### config.mk
export PLATFORM = ihp-sg13g2
export DESIGN_NAME = edib_mode2_rx
export DESIGN_NICKNAME = d
export VERILOG_FILES = /design/src/rtl/edib_mode2_rx.sv
export SDC_FILE = /design/constraint.sdc
export NUM_CORES = 1
export LEC_CHECK = 0
export ABC_AREA = 0
export BUFFER_PORTS_ARGS = -buffer_cell sg13g2_buf_2
export CAP_MARGIN = 20
export CORE_UTILIZATION = 35
export DETAILED_ROUTE_END_ITERATION = 6
export GPL_TIMING_DRIVEN = 0
export PLACE_DENSITY_LB_ADDON = 0.08
export SYNTH_ARGS = -nofsm -noshare
export SYNTH_HDL_FRONTEND = slang
export SYNTH_SLANG_ARGS = --single-unit
export TNS_END_PERCENT = 50
### constraint.sdc
create_clock -name clk_12m -period 1.42 [get_ports clk_12m]
set_clock_uncertainty 0.2 [all_clocks]
set_input_delay 0.284 -clock clk_12m [delete_from_list [all_inputs] [get_ports clk_12m]]
set_output_delay 0.284 -clock clk_12m [all_outputs]
set_load 0.01 [all_outputs]
### src/rtl/edib_mode2_rx.sv
// edib_mode2_rx: EDIB mode-2 serial receiver.
// Oversamples rx_in on clk_12m, locks onto the falling start edge and samples
// each bit at mid-period. It then delivers a DATA_BITS word, MSB first, with
// an odd-parity check and a stop-bit framing check.
// Frame on the wire: start(0), DATA_BITS data bits, parity, stop(1).
// Build option: define EDIB_RX_MAJORITY_EN to decide each bit by a 2-of-3
// vote around the mid-bit point. This moves every decision one cycle later.
module edib_mode2_rx #(
  parameter int unsigned BIT_CYCLES = 144,
  parameter int unsigned HALF       = 72,
  parameter int unsigned DATA_BITS  = 16
) (
  input  logic                 clk_12m,
  input  logic                 reset,
  input  logic                 rx_in,
  output logic [DATA_BITS-1:0] rx_data,
  output logic                 rx_valid,
  output logic                 parity_err,
  output logic                 frame_err,
  output logic                 rx_busy
);

  localparam int unsigned CNT_W = 8;
  localparam int unsigned IDX_W = 5;

`ifdef EDIB_RX_MAJORITY_EN
  // The vote spans HALF-2..HALF, so the start decision lands at HALF.
  localparam int unsigned START_PT = HALF;
`else
  localparam int unsigned START_PT = HALF - 1;
`endif

  localparam logic [CNT_W-1:0] START_CNT = CNT_W'(START_PT);
  localparam logic [CNT_W-1:0] LAST_CNT  = CNT_W'(BIT_CYCLES - 1);
  localparam logic [IDX_W-1:0] LAST_IDX  = IDX_W'(DATA_BITS - 1);

  typedef enum logic [2:0] {
    IDLE      = 3'd0,
    START     = 3'd1,
    DATA      = 3'd2,
    PARITY    = 3'd3,
    STOP      = 3'd4,
    WAIT_IDLE = 3'd5
  } state_t;

  state_t                 state;
  logic                   rx_m;
  logic                   rx_s;
  logic                   rx_s_d;
  logic [CNT_W-1:0]       cnt;
  logic [IDX_W-1:0]       idx;
  logic [DATA_BITS-1:0]   shreg;
  logic                   par_bit;
  logic                   bit_val_c;
  logic                   fall_c;

  // Two-flop synchronizer for the asynchronous pin, plus one delay for edge detect.
  always_ff @(posedge clk_12m or negedge reset) begin
    if (!reset) begin
      rx_m   <= 1'b1;
      rx_s   <= 1'b1;
      rx_s_d <= 1'b1;
    end else begin
      rx_m   <= rx_in;
      rx_s   <= rx_m;
      rx_s_d <= rx_s;
    end
  end

  assign fall_c = rx_s_d & ~rx_s;

`ifdef EDIB_RX_MAJORITY_EN
  logic [1:0] hist;

  // Two most recent synchronized samples for the 2-of-3 vote.
  always_ff @(posedge clk_12m or negedge reset) begin
    if (!reset) begin
      hist <= 2'b11;
    end else begin
      hist <= {hist[0], rx_s};
    end
  end

  assign bit_val_c = (hist[1] & hist[0]) | (hist[1] & rx_s) | (hist[0] & rx_s);
`else
  assign bit_val_c = rx_s;
`endif

  // Frame FSM with bit-phase counter, shift register and registered strobes.
  always_ff @(posedge clk_12m or negedge reset) begin
    if (!reset) begin
      state      <= IDLE;
      cnt        <= '0;
      idx        <= '0;
      shreg      <= '0;
      par_bit    <= 1'b0;
      rx_data    <= '0;
      rx_valid   <= 1'b0;
      parity_err <= 1'b0;
      frame_err  <= 1'b0;
      rx_busy    <= 1'b0;
    end else begin
      rx_valid   <= 1'b0;
      parity_err <= 1'b0;
      frame_err  <= 1'b0;
      case (state)
        IDLE: begin
          if (fall_c) begin
            state   <= START;
            cnt     <= '0;
            rx_busy <= 1'b1;
          end
        end
        START: begin
          if (cnt == START_CNT) begin
            if (bit_val_c) begin
              // Line back high at mid-start: glitch, not a frame.
              state   <= IDLE;
              rx_busy <= 1'b0;
            end else begin
              state <= DATA;
              cnt   <= '0;
              idx   <= '0;
            end
          end else begin
            cnt <= CNT_W'(cnt + 1'b1);
          end
        end
        DATA: begin
          if (cnt == LAST_CNT) begin
            cnt   <= '0;
            shreg <= DATA_BITS'({shreg, bit_val_c});
            idx   <= IDX_W'(idx + 1'b1);
            if (idx == LAST_IDX) begin
              state <= PARITY;
            end
          end else begin
            cnt <= CNT_W'(cnt + 1'b1);
          end
        end
        PARITY: begin
          if (cnt == LAST_CNT) begin
            cnt     <= '0;
            par_bit <= bit_val_c;
            state   <= STOP;
          end else begin
            cnt <= CNT_W'(cnt + 1'b1);
          end
        end
        STOP: begin
          if (cnt == LAST_CNT) begin
            cnt <= '0;
            if (bit_val_c) begin
              rx_data    <= shreg;
              rx_valid   <= 1'b1;
              // Odd parity: data plus parity bit must hold an odd count of ones.
              parity_err <= ~(^{shreg, par_bit});
              state      <= IDLE;
              rx_busy    <= 1'b0;
            end else begin
              frame_err <= 1'b1;
              state     <= WAIT_IDLE;
            end
          end else begin
            cnt <= CNT_W'(cnt + 1'b1);
          end
        end
        WAIT_IDLE: begin
          // A held-low line must return high before a new start is armed.
          if (rx_s) begin
            state   <= IDLE;
            rx_busy <= 1'b0;
          end
        end
        default: begin
          state   <= IDLE;
          rx_busy <= 1'b0;
        end
      endcase
    end
  end

endmodule

**Yosys cells after proc, flatten, opt, wreduce, memory -nomap -nowiden**

Index checks and enable logic that the tools add are counted.
Widths: inputs -> output; s select.

- Logic and storage cells: 82
- Bits in registers: 56
- Memories: 0
- Bits in writable memories: 0
- ROM bits: 0
- Latch bits: 0
- Output and inout bits: 20

- Multipliers: 0
- Divide/modulo/power cells: 0
- Multiplexer cells: 33
- Equal/unequal tests: 17
- Bitwise logic cells: 4
- Reduce and logical (&&, ||, !) cells: 13
- Add/subtract/negate cells: 2
- Magnitude comparators: 0
- Shift-type cells: 0

Operator list:

| cell | number |
|---|---|
| $mux 8 | 4 |
| $mux 3 | 8 |
| $pmux 8 s3 | 1 |
| $pmux 3 s6 | 1 |
| $reduce_xor 17->1 | 1 |
| $ne 2x2->1 const B | 8 |
| $mux 5 | 3 |
| $mux 1 | 13 |
| $pmux 5 s2 | 1 |
| $add 8x1->8 const B | 1 |
| $eq 8x7->1 const B | 1 |
| $eq 8x8->1 const B | 1 |
| $reduce_and 4->1 | 2 |
| $reduce_and 7->1 | 1 |
| $eq 3x2->1 const B | 2 |
| $eq 3x3->1 const B | 2 |
| $reduce_and 3->1 | 2 |
| $add 5x1->5 const B | 1 |
| $eq 5x4->1 const B | 1 |
| $pmux 1 s5 | 1 |
| $reduce_and 2->1 | 2 |
| $eq 3x1->1 const B | 1 |
| $logic_not 3->1 | 1 |
| $ne 3x3->1 const B | 1 |
| 7 further kinds | 9 |

**Depth between registers and ports, before layout**

- Depth in word-level cells: 5
- Mapped depth: 8
- Gate-level depth less buffers: 5

**Worst setup path before layout**

Ideal clock, no wire load.

- Path kind: reg2reg
- Start: register cnt[0]
- End: register rx_data[2]
- Data required time: 1.098 ns
- Period minus slack after synthesis: 1.493 ns
- Arrival: 1.171 ns
- Path slack: -0.073 ns
- Cell stages (with the launch flop): 8
- Cells stage by stage: dfrbpq_1 and4_2 buf_2 nand3_1 nor3_1 buf_4 buf_8 mux2_1

- Cells in the longest elaborated chain, start to end: 2

RTL lines:

| item | RTL line | text |
|---|---|---|
| start, declared | 50 | `logic [CNT_W-1:0] cnt;` |
| start signal, assigned | 126 | `cnt <= CNT_W'(cnt + 1'b1);` |
| start signal, assigned | 138 | `cnt <= CNT_W'(cnt + 1'b1);` |
| start signal, assigned | 147 | `cnt <= CNT_W'(cnt + 1'b1);` |
| $eq 8x8->1 | 151 | `if (cnt == LAST_CNT) begin` |
| $reduce_and 3->1 (no source line) | - |  |
| end signal, assigned | 154 | `rx_data <= shreg;` |
| end, declared | 16 | `output logic [DATA_BITS-1:0] rx_data,` |

No other way between the ends.
A chain may end at the register's enable or synchronous reset.

**Worst setup path in the final report**

- Start: register cnt[2]
- End: register cnt[7]

- Cells in the longest elaborated chain, start to end: 3
- Elaborated cells on any way between the ends: 8
- Those cells by class: add/sub (1); eq/ne (3); mux (3); reduce/logical (1)

RTL lines:

| item | RTL line | text |
|---|---|---|
| $add 8x1->8 (tied with other cells) | - |  |
| $mux 8 (tied with other cells) | 115 | `if (cnt == START_CNT) begin` |
| $pmux 8 s3 / $reduce_and 3->1 (equally long branches) | - |  |

Parallel ways exist; a longest one is shown, timed or not.

==> impl_metrics.csv <==
group,metric,value,unit
yosys,synthTopCellsByArea,"dfrbpq_1 (57%), mux2_1 (13%), o21ai_1 (4.0%), xnor2_1 (3.9%), a21oi_1 (2.1%)",
floorplan,initial_core_util,36.3,%
route,drt_wl_total,8230,um
power,p_total,3480,uW
floorplan,pin_count,23,
cells_and_area,diodes,0,
route,drt-initial-drc-count,112,
yosys,netlist-cell-type-count,33,
route,wl_metal2,4390,um
hold_path,hp-class,"reg2reg",
cells_and_area,drive_gt1_share,26.9,%
setup_path,crit_type,"reg2reg",
route,ant_nets,0,
yosys,synth_warnings,1,
yosys,seq_area_frac_synth,57.4,%
cts,cts.sinks,56,
timing,drv_slew,0,
grt,grt_pass1_vias,2072,
power,power.density,577,mW/mm^2
floorplan,rows,30,
placed_design,gp_congestion,0.458,
power,vdd_drop_max,6.68,mV
timing,hold_viol_final,0,
placed_design,hpwl,5440,um
timing,layout_worst_path_cycle_share,107,%
cts,htree_num_levels,3,
power,power_leakage,0.486,uW
route,wl_metal4,55,um
timing,hold_slack,0.00497,ns
cts,cts_buffer_depth,2,
yosys,synth_top_area_share,57.4,%
setup_path,endpoint_kind,"flip-flop",
yosys,synth.avg_cell_area,20.9,um^2
yosys,synthCells,229,
grt,antenna_found_initial,0,
placed_design,place_ws,-0.722,ns
route,first_pass_iters,4,
grt,grt-ovfl-total,0,
floorplan,die_x,152,um
cts,cts_root_buf,"buf_4",
yosys,yosys.area.top_type,"dfrbpq_1",
route,wl_metal3,3780,um
placed_design,io_buffers,22,
run_status,status,"finished, violations left",
yosys,netlist_area,0.00478,mm^2
yosys,ys_seq_elements,56,
timing,max_freq,659,MHz
timing,slew_headroom,89.9,%
cts,cts_buffers,9,
floorplan,nWellTaps,0,
floorplan,core,0.0132,mm^2
grt,track_usage,5.01,%
setup_path,critPathArrivalTime,1.44,ns
cells_and_area,fin_nets,321,
cells_and_area,syn_to_final_growth,26.3,%
floorplan,dieArea,0.0231,mm^2
route,dr.max_layer_used,"Metal4",
cts,clkTransAtPathRegs,0.06,ns
yosys,synth_nets,232,
setup_path,required,1.35,ns
run_status,violations,"setup timing",
yosys,ys.flop_type,"dfrbpq_1",
timing,setup_viol,39,
cts,cts_tree,"done",
route,drc,0,
grt,grt_pass1_wl,13300,um
timing,grt_setup_unrepaired,"true",
setup_path,critPathMaxFanout,8,
route,avgViaCountPerCell,5.89,
placed_design,placedInstanceArea,0.00515,mm^2
placed_design,dpl.cell_count,269,
cells_and_area,finalNonFillerCells,323,
timing,drv_fanout,0,
yosys,synth.most_common_cell,"dfrbpq_1",
timing,worst_slew_pin_slew,0.254,ns
yosys,synthTopCellsByCount,"dfrbpq_1 (56), mux2_1 (33), o21ai_1 (21)",
route,drt-wirelength-per-cell,25.5,um
route,vias,1903,
floorplan,die_h,152,um
grt,grt_max_degree,9,
setup_path,cp-start-kind,"flip-flop",
timing,period_minus_slack,1.52,ns
job,cap_violations,0,
cts,insertion_delay,0.24,ns
cells_and_area,stdcell_area,0.00603,mm^2
timing,fin_ws,-0.0975,ns
worst max-delay path, cell delays in order, from the launching register on:
cell and delay, ns:
dfrbpq_2 0.21, nand3_1 0.17, or3_1 0.21, a221oi_1 0.15, buf_2 0.15, buf_8 0.10, buf_16 0.07, a21o_1 0.06
a21o_1 0.10
state kept, by name (all words and copies together), names as in the netlist:
| name | cells |
|---|---|
| parity_err | 1 |
| rx_data | 16 |
| shreg | 16 |
| par_bit | 1 |
| idx | 5 |
| cnt | 8 |
| rx_busy | 1 |
| rx_valid | 1 |
| bit_val_c | 1 |
| state | 3 |
| rx_m | 1 |
| frame_err | 1 |
| rx_s_d | 1 |
path summary, 6_finish.rpt:
kind | slack (ns) | endpoint | depth (start not counted) | startpoint
worst min-delay path | 0.005 | bit_val_c | 0 | rx_m
max in group asynchronous | 0.31 | shreg[10] | 4 | reset
worst max-delay path | -0.1 | cnt[7] | 8 | cnt[2]
min in group asynchronous | 0.25 | rx_data[12] | 2 | reset
worst max register to register | -0.1 | cnt[7] | 8 | cnt[2]
worst min register to register | 0.005 | bit_val_c | 0 | rx_m
cells by family (layout without fill, tap and decap cells):
family | count (synthesis) | after routing | synth area share (%)
and+or+nand+nor | 67 | 67 | 13.7
DFF | 56 | 56 | 57.4
AOI/OAI and AO/OA | 40 | 40 | 8.24
muxes | 33 | 33 | 12.5
buffers and inverters | 18 | 112 | 3.49
xor gates and xnor gates | 15 | 15 | 4.56
area by class of cell:
type,count,area (um^2)
Buffer,7,154
Clock buffer,16,181
Fill cell,776,7140
Inverter,9,54.4
Multi-Input combinational cell,155,1920
Sequential cell,56,2750
Timing Repair Buffer,80,967
cell usage in the layout, fill, tap and decap left out, types with 6 or more instances in the layout:
cell type	n
a21o_1	6
a21oi_1	10
buf_1	44
buf_16	7
buf_2	30
buf_4	13
buf_8	8
dfrbpq_1	50
dfrbpq_2	6
inv_1	8
mux2_1	33
nand2_1	8
nand2b_1	6
nand3_1	9
o21ai_1	21
xnor2_1	13
through the flow:
stage | util, % | TNS (ns)
6_report | 45.8 | -1.64
2_1_floorplan | - | -0.0914
3_3_place_gp | 38.1 | -8.32
3_5_place_dp | 39.1 | -16.77
5_1_grt | 45.8 | -5.30
4_1_cts | 44.0 | -1.47
what timing repair did:
| item | 4_1_cts | 5_1_grt |
|---|---|---|
| hold endpoints to repair | 1 | 0 |
| resized for setup | 41 | 18 |
| endpoints found under the setup margin | 47 | 48 |
| gates cloned | 0 | 0 |
| hold buffers | 1 | 0 |
| setup buffers | 23 | 16 |
| pin swaps | 7 | 9 |
routing by layer:
| metal | up-vias | track usage, % |
|---|---|---|
| Metal1 | 1028 | - |
| Metal5 | - | 0 |
| Metal4 | 0 | 0 |
| Metal3 | 12 | 8.22 |
| Metal2 | 863 | 12.3 |
power by group:
part | total, uW | internal (uW) | switching [uW]
Clock | 640 | 290 | 350
Combinational | 476 | 219 | 257
Sequential | 2360 | 2310 | 57.6
Total | 3480 | 2810 | 665
Power figures use the tool's default switching activity.
